File: src/rtl/capp_pkg.sv
// capp_pkg: shared types and helpers for the CAPP command sequencer.
//   cmd_op_t  : command opcodes carried on cmd_op
//   state_t   : sequencer FSM states
//   dual_rail : encodes (data, mask) into the per-bit two-rail line format
package capp_pkg;

   // Widest word the dual_rail helper encodes; the sequencer's WORD_W must match it.
   localparam int unsigned CAPP_WORD_W = 32;

   typedef enum logic [1:0] {
      OP_NOP    = 2'd0,
      OP_SEARCH = 2'd1,
      OP_WRITE  = 2'd2,
      OP_READ   = 2'd3
   } cmd_op_t;

   typedef enum logic [1:0] {
      ST_IDLE    = 2'd0,
      ST_DRIVE   = 2'd1,
      ST_CAPTURE = 2'd2,
      ST_RESP    = 2'd3
   } state_t;

   // [2j] = enabled and 1, [2j+1] = enabled and 0; masked-off bits drive neither rail.
   function automatic logic [2*CAPP_WORD_W-1:0] dual_rail(
      input logic [CAPP_WORD_W-1:0] data,
      input logic [CAPP_WORD_W-1:0] mask
   );
      logic [2*CAPP_WORD_W-1:0] r;
      r = '0;
      for (int unsigned j = 0; j < CAPP_WORD_W; j++) begin
         r[2*j]   = mask[j] & data[j];
         r[2*j+1] = mask[j] & ~data[j];
      end
      return r;
   endfunction

endpackage

File: src/rtl/capp_popcount.sv
// capp_popcount: combinational population count of a tag vector.
//   vec     in   N                  per-word match flags
//   count_c out  $clog2(N+1)        number of set bits (unregistered)
module capp_popcount #(
   parameter int unsigned N = 5
) (
   input  logic [N-1:0]             vec,
   output logic [$clog2(N+1)-1:0]   count_c
);

   localparam int unsigned CW = $clog2(N + 1);

   // Simple ripple sum; N is the word count of a small array.
   always_comb begin
      count_c = '0;
      for (int unsigned i = 0; i < N; i++) begin
         count_c = count_c + CW'(vec[i]);
      end
   end

endmodule

File: src/rtl/capp_sequencer.sv
// capp_sequencer: command front-end for the CAPP cell array.
//   Accepts SEARCH/WRITE/READ over valid/ready, drives dual-rail match/write
//   lines for SETTLE_CYC cycles, samples tags/read_lines and returns one
//   response per command. The last search pattern is held so WRITE/READ act
//   on the currently tagged words.
// Ports:
//   clk, rst                      clock, async active-high reset
//   cmd_valid/cmd_ready           command handshake (ready only in IDLE)
//   cmd_op, cmd_data, cmd_mask    opcode, comparand/write value, bit enables
//   match_lines, write_lines      dual-rail lines to the cell array
//   tags, read_lines              per-word match flags / wired-OR read data
//   rsp_valid/rsp_ready           response handshake
//   rsp_tags, rsp_data            sampled tags / sampled read data (READ only)
//   busy                          FSM not in IDLE
//   rsp_count                     popcount of sampled tags (CAPP_TAG_COUNT_EN only)
// Configuration macro: CAPP_TAG_COUNT_EN adds rsp_count and the popcount unit.
module capp_sequencer
   import capp_pkg::*;
#(
   parameter int unsigned WORD_W     = CAPP_WORD_W,
   parameter int unsigned NUM_WORDS  = 5,
   parameter int unsigned SETTLE_CYC = 2
) (
   input  logic                  clk,
   input  logic                  rst,
   input  logic                  cmd_valid,
   output logic                  cmd_ready,
   input  logic [1:0]            cmd_op,
   input  logic [WORD_W-1:0]     cmd_data,
   input  logic [WORD_W-1:0]     cmd_mask,
   output logic [2*WORD_W-1:0]   match_lines,
   output logic [2*WORD_W-1:0]   write_lines,
   input  logic [NUM_WORDS-1:0]  tags,
   input  logic [WORD_W-1:0]     read_lines,
   output logic                  rsp_valid,
   input  logic                  rsp_ready,
   output logic [NUM_WORDS-1:0]  rsp_tags,
   output logic [WORD_W-1:0]     rsp_data,
   output logic                  busy
`ifdef CAPP_TAG_COUNT_EN
   ,
   output logic [$clog2(NUM_WORDS+1)-1:0] rsp_count
`endif
);

   localparam int unsigned LINE_W = 2 * WORD_W;
   localparam int unsigned CNT_W  = (SETTLE_CYC > 1) ? $clog2(SETTLE_CYC) : 1;

   state_t               state_q, state_d;
   logic [CNT_W-1:0]     cnt_q, cnt_d;
   cmd_op_t              op_q, op_d;
   logic [LINE_W-1:0]    held_match, held_d;
   logic [LINE_W-1:0]    wr_d;
   logic                 cmd_ready_d, busy_d, rsp_valid_d;
   logic [NUM_WORDS-1:0] rsp_tags_d;
   logic [WORD_W-1:0]    rsp_data_d;
   logic [LINE_W-1:0]    enc;
   logic                 accept;

   // Dual-rail form of the incoming command (SEARCH pattern or WRITE pulse).
   assign enc    = dual_rail(CAPP_WORD_W'(cmd_data), CAPP_WORD_W'(cmd_mask));
   assign accept = cmd_valid & cmd_ready;

   // Cells retain their tags, so the match pattern stays on the lines in every state.
   assign match_lines = held_match;

   // Next-state and registered-output logic.
   always_comb begin
      state_d     = state_q;
      cnt_d       = cnt_q;
      op_d        = op_q;
      held_d      = held_match;
      wr_d        = '0;
      rsp_valid_d = rsp_valid;
      rsp_tags_d  = rsp_tags;
      rsp_data_d  = rsp_data;

      case (state_q)
         ST_IDLE: begin
            if (accept) begin
               op_d  = cmd_op_t'(cmd_op);
               cnt_d = CNT_W'(SETTLE_CYC - 1);
               case (cmd_op_t'(cmd_op))
                  OP_SEARCH: begin
                     held_d  = enc;
                     state_d = ST_DRIVE;
                  end
                  OP_WRITE: begin
                     wr_d    = enc;
                     state_d = ST_DRIVE;
                  end
                  OP_READ:  state_d = ST_DRIVE;
                  default:  state_d = ST_IDLE;
               endcase
            end
         end
         ST_DRIVE: begin
            // Write pulse is held only while the settle counter runs.
            if (cnt_q == '0) begin
               state_d = ST_CAPTURE;
            end else begin
               cnt_d = cnt_q - CNT_W'(1);
               wr_d  = write_lines;
            end
         end
         ST_CAPTURE: begin
            rsp_tags_d  = tags;
            rsp_data_d  = (op_q == OP_READ) ? read_lines : '0;
            rsp_valid_d = 1'b1;
            state_d     = ST_RESP;
         end
         ST_RESP: begin
            if (rsp_ready) begin
               rsp_valid_d = 1'b0;
               state_d     = ST_IDLE;
            end
         end
         default: state_d = ST_IDLE;
      endcase

      cmd_ready_d = (state_d == ST_IDLE);
      busy_d      = (state_d != ST_IDLE);
   end

   // State and output registers.
   always_ff @(posedge clk or posedge rst) begin
      if (rst) begin
         state_q     <= ST_IDLE;
         cnt_q       <= '0;
         op_q        <= OP_NOP;
         held_match  <= '0;
         write_lines <= '0;
         cmd_ready   <= 1'b1;
         busy        <= 1'b0;
         rsp_valid   <= 1'b0;
         rsp_tags    <= '0;
         rsp_data    <= '0;
      end else begin
         state_q     <= state_d;
         cnt_q       <= cnt_d;
         op_q        <= op_d;
         held_match  <= held_d;
         write_lines <= wr_d;
         cmd_ready   <= cmd_ready_d;
         busy        <= busy_d;
         rsp_valid   <= rsp_valid_d;
         rsp_tags    <= rsp_tags_d;
         rsp_data    <= rsp_data_d;
      end
   end

`ifdef CAPP_TAG_COUNT_EN
   logic [$clog2(NUM_WORDS+1)-1:0] count_c;

   capp_popcount #(.N(NUM_WORDS)) u_popcount (
      .vec     (tags),
      .count_c (count_c)
   );

   // Tag count is captured alongside rsp_tags.
   always_ff @(posedge clk or posedge rst) begin
      if (rst) begin
         rsp_count <= '0;
      end else if (state_q == ST_CAPTURE) begin
         rsp_count <= count_c;
      end
   end
`endif

endmodule

File: config.mk
export PLATFORM = asap7
export DESIGN_NAME = capp_sequencer
export DESIGN_NICKNAME = d
export VERILOG_FILES = /design/src/rtl/capp_pkg.sv /design/src/rtl/capp_popcount.sv /design/src/rtl/capp_sequencer.sv
export SDC_FILE = /design/constraint.sdc
export NUM_CORES = 1
export LEC_CHECK = 0
export ABC_AREA = 1
export BUFFER_PORTS_ARGS = -buffer_cell BUFx2_ASAP7_75t_R
export CAP_MARGIN = 30
export CORE_UTILIZATION = 35
export CORNER = TC
export CTS_BUF_LIST = BUFx8_ASAP7_75t_R
export DETAILED_ROUTE_END_ITERATION = 8
export PLACE_DENSITY = 0.56
export SLEW_MARGIN = 20
export SYNTH_ARGS = -nofsm -noshare
export SYNTH_HDL_FRONTEND = slang
export SYNTH_SLANG_ARGS = --single-unit
File: constraint.sdc
# times in ps, capacitances in fF
create_clock -name clk -period 2410 [get_ports clk]
set_clock_uncertainty 20 [all_clocks]
set_input_delay 482 -clock clk [delete_from_list [all_inputs] [get_ports clk]]
set_output_delay 482 -clock clk [all_outputs]
set_load 5 [all_outputs]
Word-level counts from Yosys, hierarchy flattened --
Cells that the tools add are included.
Cells by class: reductions and logical operators 10, $add $sub $neg 1, equality and inequality tests 10, muxes and demuxes 15, bitwise operators 97
Operators by type and width (count):
- 64-bit 2-to-1 mux | 3
- 64-bit one-hot mux with 2 select lines | 1
- 1-bit AND | 65
- 32-bit 2-to-1 mux | 1
- 1-bit inverter | 32
- 2-bit equality test (second input constant) | 5
- 2-bit one-hot mux with 4 select lines | 1
- 2-bit 2-to-1 mux | 3
- 2-bit != test (second input constant) | 3
- 2-bit AND reduction | 3
- 2-bit nonzero test | 3
- 2-bit by 1-bit equality test with 1-bit output (second input constant) | 2
- 2-bit zero test | 2
- 1-bit 2-to-1 mux | 4
- 1-bit one-hot mux with 2 select lines | 2
- 3-bit AND reduction | 1
- 3-bit OR reduction | 1
- 1-bit subtractor (second input constant) | 1
Word-level totals: register bits 173, bits of input ports 107, word-level logic and storage cells 143, output and inout bits 168

Depth between registers and ports, before layout --
Gate-level depths: netlist (run 1).
word-level depth 6, gate-level depth with buffers 7, mapped depth without buffers 5

Worst setup path before layout (run 1) --
No wires, ideal clock.
path kind input to register, from in cmd_op[0], to reg held_match[27], in the netlist match_lines[27], data required time 2366.3 ps, data arrival time 622.8 ps, setup time 23.7 ps, setup slack 1743.5 ps, buffers on the path 1, stages 6, cells stage by stage INVx1 > NOR2x1 > INVx1 > BUFx2 > OAI21x1 > NAND2x1
On the way: word-level cells in the longest chain between the ends 2
RTL lines:
- start: declaration | RTL line capp_sequencer.sv:28 | input logic [1:0] cmd_op,
- 2-bit by 1-bit equality test with 1-bit output | RTL line capp_sequencer.sv:83 | case (cmd_op_t'(cmd_op))
- 3-bit AND reduction (no line)
- end signal: assignment | RTL line capp_sequencer.sv:142 | held_match <= held_d;
- end: declaration | RTL line capp_sequencer.sv:52 | logic [LINE_W-1:0] held_match, held_d;
No other way between the ends. A chain may end at the register's enable or synchronous reset.

Worst setup path after layout (run 1) --
from in cmd_valid, to reg write_lines[42]
On the way: word-level cells in the longest chain between the ends 3
RTL lines:
- start: declaration | RTL line capp_sequencer.sv:26 | input logic cmd_valid,
- 1-bit AND | RTL line capp_sequencer.sv:62 | assign accept = cmd_valid & cmd_ready;
- 64-bit 2-to-1 mux | RTL line capp_sequencer.sv:80 | if (accept) begin
- 64-bit one-hot mux with 2 select lines | RTL line capp_sequencer.sv:78 | case (state_q)
- end signal: assignment | RTL line capp_sequencer.sv:143 | write_lines <= wr_d;
- end: declaration | RTL line capp_sequencer.sv:32 | output logic [2*WORD_W-1:0] write_lines,
No other way between the ends.

==> results of run 1 <==
-- flip-flops by register name, indices dropped and copies added, names as in the netlist --
register     flops
busy             1
cmd_ready        1
cnt_q            1
match_lines     64
op_q             2
rsp_data        32
rsp_tags         5
rsp_valid        1
state_q          2
write_lines     64
-- synthesized netlist by cell type (all sizes together) --
cell type and instances:
INV 307, DFFASRHQN 173, OAI21 164, NAND2 137, NAND3 67, BUF 58, NOR2 46, AO21 38
AND2 33, OR3 32, NOR3 3, AOI21 2, OA21 1, TIEHI 1
-- final cells by class --
cell class                      instances  area [sq um]  area share, %
Sequential cell                       173          65.6           37.8
Multi-Input combinational cell        523          56.0           32.2
Timing Repair Buffer                  288          22.4           12.9
Inverter                              307          13.6           7.81
Tie cell                              173          7.57           4.36
Tap cell                              146          4.26           2.45
Clock buffer                           18          3.15           1.81
Clock inverter                         14          1.15          0.663
-- worst register-to-register path: stages, from the launching register on --
cell and delay [ps]:
DFFASRHQNx1 97, NAND2x2 37, NOR2x2 72, NAND2x2 82, BUFx3 55, BUFx16f 36
BUFx16f 32, OAI21x1 31
-- cells by family (layout without fill, tap and decap cells) --
group | Yosys count | after routing
buf+inv | 365 | 627
simple gates | 318 | 318
compound gates | 205 | 205
flops | 173 | 173
other cells | 1 | 173
-- how the worst max path moves through the flow --
stage,start,to,cells past startpoint
floorplan,rst,cmd_ready,1
global placement,cmd_valid,write_lines[41],6
detailed placement,cmd_valid,write_lines[39],8
CTS,cmd_valid,write_lines[42],8
global route,cmd_valid,write_lines[35],8
finish,cmd_valid,write_lines[42],8
-- power by group --
| group | switching (mW) | total [mW] | internal [mW] |
|---|---|---|---|
| registers | 0.0148 | 0.115 | 0.100 |
| logic | 0.123 | 0.179 | 0.0567 |
| clock network | 0.0332 | 0.0610 | 0.0279 |
| total | 0.170 | 0.356 | 0.185 |
-- metrics by stage --
step,power [mW],hold slack (ps)
3_5_place_dp,0.297,46.5
3_3_place_gp,0.296,46.1
4_1_cts,0.358,46.2
6_report,0.356,45.4
5_1_grt,0.370,47.2
2_1_floorplan,0.255,45.5
-- per-layer routing --
metal  routed length (um)  share of wire [%]
M2                   1350                 40
M3                   1500                 45
M4                    343                 10
M5                    132                4.0
M6                      0                  0
M7                      0                  0
==> out/summary.md, run 1 <==
The count of inserted antenna diode cells came out at 0. CTS built an H-tree with a depth of 4. The worst hold path begins at match_lines[25]. Main combinational cell family by area after synthesis: simple AND/OR/NAND/NOR gates. Slowest cell on the critical path: NOR2x2. Of the total synthesized cell area, the portion taken by AND, OR, NAND and NOR gates is 23.8%.

The sum of negative setup slack is 0 ps, and the number of vias after detailed routing is 10.0k. After synthesis, flip-flops and latches occupy 46.9% of the total area. After detailed routing, the average wire length per cell comes to 2.02 um. Global routing used 8.34% of the available tracks. The worst-case vdd ir drop was 618 uV; the data required time of the worst path was 2435 ps. The tools report the global placement routability congestion as 0.538.

The area of all placed cells without fillers was 174 sq um; the clock latency reported for the late side of the worst-skew pair was 66 ps. Most frequent standard cell in the layout excluding fill and tap cells: INVx1. The run finished with clean final reports. The flip-flop and latch count after synthesis is 173.

The number of vias per cell after detailed routing came out at 6.11. The count of input and output buffers is 274, and the reg-to-reg setup timing slack is 1942 ps. The tree is rooted in a BUFx8. TritonCTS built the clock tree. In this run the most used layer during global routing was M2. The number of gates resized after CTS was 0.

Entering global routing, the biggest net connects 111 pins. The count of filler cells inserted in the layout was 2121. Across the run, the number of max-cap violations was 0. The M2 capacity usage during global routing was 19.6%; the routed wire length was 3.32 mm. Global routing used 3.70% of the available M4 tracks. The tools report the final core area utilization as 44.2%.

At the placement stage, the worst setup path has a slack of 1536 ps. STA classifies the critical path endpoint as a flip-flop. The maximum clock path buffer count is 2, and the Yosys warning count is 1. Die area: 483 sq um.

The worst flop-to-flop path endpoint is write_lines[42]. The starting density of the core was 35.6%. After Yosys synthesis, full adders, half adders and majority gates account for 0% of the synthesized area. In this run the cell area measured after placement is 169 sq um.

The library cells used most frequently in the layout, excluding fill and tap cells, are INVx1 (302), BUFx2 (274), DFFASRHQNx1 (173), TIEHIx1 (173), OAI21x1 (164). The run gives 818 ps as the endpoint arrival time on the critical path. The fraction of final layout cells with drive strength greater than 1 came out at 24.3%. After clock tree synthesis, the clock-pin slew on the worst setup and hold paths is 18 ps. Counting instances, the worst hold path has a depth of 3.

For the pin with the worst max-slew slack, the measured transition is 276 ps. Pin placement for this block handled 275 I/O pins. For the number of different library cells in the post-synthesis netlist, the log shows 21.

STA classifies the critical path startpoint as an input pin. Power spread over the standard cell area amounts to 2050 nW/um^2. The HPWL after detailed placement is 2.34 mm. Including well taps, the total number of placed cells is 1608.

The antenna violation net count after detailed routing was 0; the total buffers and inverters traversed by the critical path was 4. The tools report the remaining max-slew budget at the tightest pin as 13.7%. Traced cell by cell, the critical path runs through BUFx2 -> NAND2x2 -> NOR2x2 -> NAND2x2 -> BUFx3 -> BUFx16f -> BUFx16f -> OAI21x1. The tools report the via count of the first global-routing pass as 9356. The cell count after synthesis came out at 1062. The path with the worst hold slack has its endpoint at match_lines[25]. The tools report the number of failing setup endpoints in the final timing report as 0.

The horizontal extent of the die was 22.0 um; the total number of nets in the final design was 1590. In this run the standard cell core region covers 393 sq um. Setup repair after global routing left no endpoint under its margin.

The M3 layer usage reported by global route came out at 15.3%. The synthesized cell area is 140 sq um, and the final hold violation count is 0. Along the worst path, the maximum fanout reaches 28. In this run, the number of DRC markers left after iteration 0 of detailed routing was 111. The leakage component of the power is 121 nW, and the number of cells traversed by the worst register-to-register path is 7.

The type of the worst setup path was in -> reg. The run gives 5.10 mm as the first-pass GRT wire length. Buffers added to address setup during post-CTS repair amount to 0.

CTS saw 173 sinks. Timing would allow up to 1260 MHz. The number of rows created at floorplan came out at 73. In this run the worst hold path is classified as reg -> reg. In this design, the stage delay of the slowest critical-path cell is 78 ps.

The tools report the launching point of the worst reg2reg path as state_q[1]. The number of standard cells in the final layout excluding fillers is 1642. The number of clock buffers added by TritonCTS is 17.

Cell taking the most area after synthesis: DFFASRHQNx1. The run gives 0 as the total DRC errors in the routed layout. The per-instance average area after synthesis was 0.132 sq um. The area share of xor/xnor cells in the synthesized design is 0%, and the area fraction of the dominant cell type after synthesis is 46.9%. Subtracting the final worst setup slack from the clock period gives 793 ps. In the post-synthesis netlist, the biggest area contributors are DFFASRHQNx1 (47%), OAI21x1 (14%), INVx1 (9.5%). The final critical path takes up 32.9% of the cycle. The total count of max-transition violations in the final report is 0. Floorplan die height: 22.0 um. The iteration count of the initial detailed-routing pass was 2; the post-route worst setup slack was 1617 ps.

The synthesized netlist devotes 16.3% of its cell area to compound gates. The layout-stage area growth over the synthesis result was 24.3%. In this run, post-CTS hold repair placed 0 buffers.

The kind of cell with the highest combined delay along the critical path is simple AND/OR/NAND/NOR gates. The global route total overflow was 0.
(Power assumes the default switching activity.)
==> run 2: changes to the inputs <==
clock period = 810 ps   (was 2410 ps; I/O delays follow)
==> out/summary.md, run 2 (synthesis gave the netlist of run 1 again) <==
The total count of max-transition violations in the final report came out at 0 (unchanged). The global placement routability congestion came out at 0.538 (about the same). The post-detailed-placement cell area came out at 169 sq um (-0.34%). The number of cells traversed by the worst register-to-register path came out at 6 (-1). Cell chosen for the clock root: BUFx8. For the data required time of the worst path, the log shows 847 ps (-1588 ps).

The startpoint identified for the worst register-to-register timing path is state_q[0]. The run finished with clean final reports. The largest net degree at the start of global routing was 95 (-14%); the highest fanout seen on the critical path was 41 (+46%). Setup repair after global routing left no endpoint under its margin. Count of input and output buffers: 274 (unchanged).

The total number of nets in the final design is 1592 (+0.13%), and the maximum clock path buffer count is 2 (unchanged). The final hold violation count is 0 (unchanged), and the final routed wire length divided by cell count is 2.02 um (about the same). The die area was 483 sq um (unchanged). The depth of the worst hold-timing path works out to 3 (unchanged). The detailed placement HPWL was 2.34 mm (about the same). The number of violations reported at the end of detailed-routing iteration 0 is 158 (+42%), and the routed length on M2 is 1.32 mm (-1.9%). STA classifies the critical path endpoint as a flip-flop. The library cells used most frequently in the layout, excluding fill and tap cells, are INVx1 (302), BUFx2 (274), DFFASRHQNx1 (173), TIEHIx1 (173), OAI21x1 (164).

The worst hold path belongs to the class reg -> reg. The clock-pin slew on the worst setup and hold paths is 18 ps (about the same). The leakage component of the power is 121 nW (about the same). The setup path with the least slack is of type reg -> reg. The library cell used most frequently in the layout, excluding fill and tap cells, is INVx1. Count of cells resized by post-cts repair: 0 (unchanged). For the total routing usage reported by global routing, the log shows 8.47% (+0.14 points).

Timing would allow up to 2020 MHz. Endpoint arrival time on the critical path: 533 ps (-285 ps). The worst hold path begins at match_lines[59].

The tools report the number of post-CTS setup repair buffers as 0 (unchanged). The logs give 66 ps (about the same) for the clock latency reported for the late side of the worst-skew pair and 1.51 mm (+0.67%) for the routed length on M3. The clock period could shrink to 496 ps. The logs give 0 (unchanged) for the global route total overflow and 73 (unchanged) for the number of rows created at floorplan. The slew at the pin closest to its max-slew limit is 265 ps (-11.0 ps).

The logs give 360 um (+5.0%) for the sum of M4 wire segment lengths after detailed routing and 4 (unchanged) for the number of H-tree levels. The worst flop-to-flop path endpoint was write_lines[41]. The reg-to-reg setup timing slack was 314 ps (-1628 ps). The sink of the worst hold path was match_lines[59]. Number of vias per cell after detailed routing: 6.02 (-1.5%). The reported max-cap violation count was 0 (unchanged). Iteration count of the initial detailed-routing pass: 4 (+2). The tools report the antenna violation net count after detailed routing as 0 (unchanged). The number of failing setup endpoints in the final timing report is 0 (unchanged). Dividing the final minimum period by the clock period gives 61.2%. The number of buffers inserted during clock tree synthesis was 17 (unchanged); the number of vias after detailed routing was 9896 (-1.3%). The I/O pin total was 275 (unchanged); the area of all placed cells without fillers was 174 sq um (+0.34%). TritonCTS built the clock tree.

The areal power density over the cells is 6100 nW/um^2 (+200%). The setup slack at placement is 247 ps (-1290 ps). The worst-case vdd ir drop is 1650 uV (+170%).

The horizontal extent of the die works out to 22.0 um (unchanged). The floorplan die height was 22.0 um (unchanged); the sum of negative setup slack was 0 ps (unchanged). The first-pass GRT wire length was 5.16 mm (+1.2%); the remaining max-slew budget at the tightest pin was 17.2% (+3.5 points). The post-route worst setup slack is 314 ps (-1303 ps), and the count of inserted antenna diode cells is 0 (unchanged). TritonCTS sink count: 173 (unchanged). The routed wire length was 3.33 mm (about the same); the post-cts hold buffer count was 0 (unchanged). Compared with the post-synthesis result, the final layout area differs by 24.7%. The tools report the via count of the first global-routing pass as 9470 (+1.2%).

STA classifies the critical path startpoint as a flip-flop. Total DRC errors in the routed layout: 0 (unchanged). The fraction of final layout cells with drive strength greater than 1 works out to 24.4% (+0.10 points). The logs give 393 sq um (unchanged) for the floorplan core area and 35.6% (unchanged) for the starting density of the core.
-- run 2: changes by cell type in the layout (fill, tap and decap cells not counted) --
cell	change
BUFx16f	-2
BUFx6f	+1
INVx4	+1
BUFx24	+2
INVx3	-1
BUFx10	+1
-- run 2: final cells by class --
type / instances / area, sq um
fill: 2151 / 218
clock inverter: 14 / 1.15
tie: 173 / 7.57
inverter: 307 / 13.6
tap: 146 / 4.26
timing repair buffer: 290 / 23.0
multi-input combinational: 523 / 56.0
clock buffer: 18 / 3.15
sequential: 173 / 65.6
-- run 2: metal layers --
layer	share of wire, %	track usage, %
M3	45	15.7
M4	11	3.82
M5	4.0	2.69
M6	0	0
M7	0	0
M2	40	19.7
-- run 2: worst max path at each step --
stage,from,end,slack (ps)
global route,state_q[0],write_lines[43],285
global placement,cmd_valid,write_lines[38],249
finish,state_q[0],write_lines[41],314
detailed placement,cmd_valid,write_lines[40],247
floorplan,rst,cmd_ready,298
CTS,state_q[0],write_lines[34],300
-- run 2: worst max-delay path, stage by stage (launching register included) --
cell	delay, ps
DFFASRHQNx1	56
BUFx3	51
NAND2x2	33
NOR2x2	68
NAND2x2	111
BUFx3	97
OAI21x1	22
-- run 2: stage by stage --
step           utilization, %  hold WS (ps)  std cells  total power [mW]
2_1_floorplan               -          45.5       1234             0.759
3_3_place_gp             42.8          46.5       1604             0.880
3_5_place_dp             42.9          46.5       1606             0.886
4_1_cts                  44.0          46.1       1638              1.07
5_1_grt                  44.4          48.7       1644              1.11
6_report                 44.4          45.5       1644              1.06
-- run 2: report_power, final --
part           internal [mW]  switching (mW)  total [mW]
sequential             0.299          0.0381       0.337
clock                 0.0828          0.0988       0.182
combinational          0.173           0.372       0.545
total                  0.554           0.509        1.06
==> run 3: changes to the inputs <==
clock period = 509 ps   (was 810 ps; I/O delays follow)
==> out/summary.md, run 3 (synthesis gave the netlist of run 1 again) <==
The final hold violation count was 0 (unchanged). The logs give 0 (unchanged) for the count of inserted antenna diode cells and 3550 uV (+110%) for the worst-case vdd ir drop. The number of vias after detailed routing came out at 10.1k (+1.8%).

The floorplan die height is 22.0 um (unchanged). The remaining max-slew budget at the tightest pin came out at 13.2% (-4.0 points). The clock-pin slew on the worst setup and hold paths is 17 ps (about the same), and the starting density of the core is 35.6% (unchanged). The library cell used most frequently in the layout, excluding fill and tap cells, is INVx1. The final clock period utilization by the worst path was 74.9% (+14 points). The endpoint arrival time on the critical path is 401 ps (-132 ps), and the switching power total is 794 uW (+56%). The die area is 483 sq um (unchanged). Number of rows created at floorplan: 73 (unchanged). For the data required time of the worst path, the log shows 529 ps (-318 ps). For the TritonCTS sink count, the log shows 173 (unchanged).

The total DRC errors in the routed layout came out at 0 (unchanged). For the number of violations reported at the end of detailed-routing iteration 0, the log shows 145 (-8.2%). The slew at the pin closest to its max-slew limit was 278 ps (+12.9 ps); the reported max-cap violation count was 0 (unchanged). By startpoint and endpoint, the worst setup path is classified as reg -> reg. The total count of max-transition violations in the final report is 0 (unchanged).

Post-cts hold buffer count: 0 (unchanged). The logs give 17 (unchanged) for the number of buffers inserted during clock tree synthesis and 0.542 (+0.67%) for the global placement routability congestion. The logs give 0 (unchanged) for the number of post-CTS setup repair buffers and 56.0 sq um (unchanged) for the multi-input logic area. The largest net degree at the start of global routing is 70 (-26%). The areal power density over the cells works out to 9750 nW/um^2 (+60%). The count of input and output buffers works out to 274 (unchanged). The tightest min-delay check is of the in -> async type. The worst setup path is launched from a flip-flop. The logs give 17.7% (+0.6 points) for the proportion of power drawn by the clock network and 3.36 mm (+0.90%) for the routed wire length. Number of H-tree levels: 4 (unchanged). The final critical path time including I/O delays and setup was 381 ps (-114 ps).

The count of filler cells inserted in the layout was 2182 (+1.4%); the sum of negative setup slack was 0 ps (unchanged). The layout-stage area growth over the synthesis result came out at 24.1%. The tree is rooted in a BUFx8.

The leakage component of the power is 119 nW (-1.5%), and the maximum clock path buffer count is 2 (unchanged). First-pass GRT wire length: 5.16 mm (+0.12%). For the cell-internal power, the log shows 898 uW (+62%). The global route total overflow is 0 (unchanged). Number of failing setup endpoints in the final timing report: 0 (unchanged). The final routed wire length divided by cell count is 2.04 um (+0.96%). The number of vias per cell after detailed routing is 6.13 (+1.8%). For the final core area utilization, the log shows 44.2% (-0.22 points). The timing-limited maximum frequency is 2620 MHz (+30%), and the count of cells resized by post-cts repair is 0 (unchanged).

Leaving out fill and tap cells, the most frequent cells in the layout are INVx1 (303), BUFx2 (274), DFFASRHQNx1 (173), TIEHIx1 (173), OAI21x1 (164). The iteration count of the initial detailed-routing pass is 4 (unchanged). The floorplan core area was 393 sq um (unchanged). TritonCTS built the clock tree. The antenna violation net count after detailed routing came out at 0 (unchanged). Setup repair after global routing left no endpoint under its margin. The clock latency reported for the late side of the worst-skew pair is 65 ps (about the same).

The total routing usage reported by global routing was 8.49% (+0.016 points). The portion of total power attributed to combinational logic came out at 49.9% (-1.4 points). The I/O pin total was 275 (unchanged); the total number of nets in the final design was 1593 (+0.063%).

The run gives 65.6 sq um (unchanged) as the sequential cell area. The flow ran to the end, and the final reports show no timing, DRC or antenna violations. The horizontal extent of the die was 22.0 um (unchanged); the fraction of final layout cells with drive strength greater than 1 was 24.3% (-0.12 points). Highest fanout seen on the critical path: 33 (-20%). The tools report the proportion of power drawn by flip-flops and latches as 32.4% (+0.7 points).

The element type at the critical path end is a flip-flop. The share of total power consumed by net switching is 46.9% (-0.95 points), and the detailed placement HPWL is 2.36 mm (+0.57%). The run gives 9385 (-0.90%) as the via count of the first global-routing pass.
## run 3: cell count changes in the layout (fill, tap and decap cells not counted)
| cell | delta |
|---|---|
| BUFx24 | -2 |
| INVx3 | -3 |
| INVx4 | -3 |
| INVx2 | +1 |
| BUFx16f | -2 |
| INVx6 | -1 |
| BUFx6f | +3 |
| BUFx8 | +5 |
| BUFx10 | -1 |
| BUFx3 | +3 |
| INVx1 | +1 |
| INVx5 | -2 |
## run 3: power by group through the flow
stage          clock (mW)  combinational, mW  sequential (mW)
2_1_floorplan           0              0.678            0.530
3_3_place_gp            0              0.836            0.565
3_5_place_dp            0              0.840            0.565
4_1_cts             0.304              0.842            0.557
5_1_grt             0.316              0.887            0.555
6_report            0.299              0.844            0.549
## run 3: layout make-up
cell class	instances	share of cell area (%)
Clock inverter	7	0.261
Multi-Input combinational cell	523	32.3
Tie cell	173	4.36
Tap cell	146	2.45
Inverter	307	7.83
Clock buffer	23	2.32
Timing Repair Buffer	291	12.7
Sequential cell	173	37.8
## run 3: through the flow
stage	instance area, sq um	hold slack, ps	power, mW	setup WS [ps]	cells
detailed placement	169	46.6	1.41	139	1611
global route	173	26.9	1.76	115	1643
finish	173	32.6	1.69	128	1643
CTS	173	32.1	1.70	131	1641
global placement	169	46.4	1.40	144	1611
floorplan	147	45.5	1.21	57.3	1234
## run 3: worst paths after layout
kind                                   endpoint  cells past startpoint       startpoint  slack (ps)
min in group clk                    rsp_tags[4]                      2          tags[4]          36
worst min-delay path             write_lines[0]                      2              rst          33
max in group asynchronous       match_lines[28]                      3              rst         289
worst min register to register  match_lines[56]                      3  match_lines[56]          46
worst max-delay path                rsp_data[9]                      4       state_q[0]         128
worst max register to register      rsp_data[9]                      4       state_q[0]         128
## run 3: per-layer routing
| layer | vias up | GRT usage, % | wire length, um |
|---|---|---|---|
| M2 | 5543 | 19.8 | 1360 |
| M6 | 0 | 0 | 0 |
| M5 | 0 | 2.70 | 134 |
| M3 | 577 | 15.8 | 1510 |
| M4 | 140 | 3.69 | 345 |
| M1 | 3811 | - | - |
| M7 | - | 0 | 0 |
## run 3: worst max-delay path: stages, from the launching register on
cell	delay, ps
DFFASRHQNx1	91
INVx1	36
NOR2x1	57
INVx2	100
OAI21x1	35
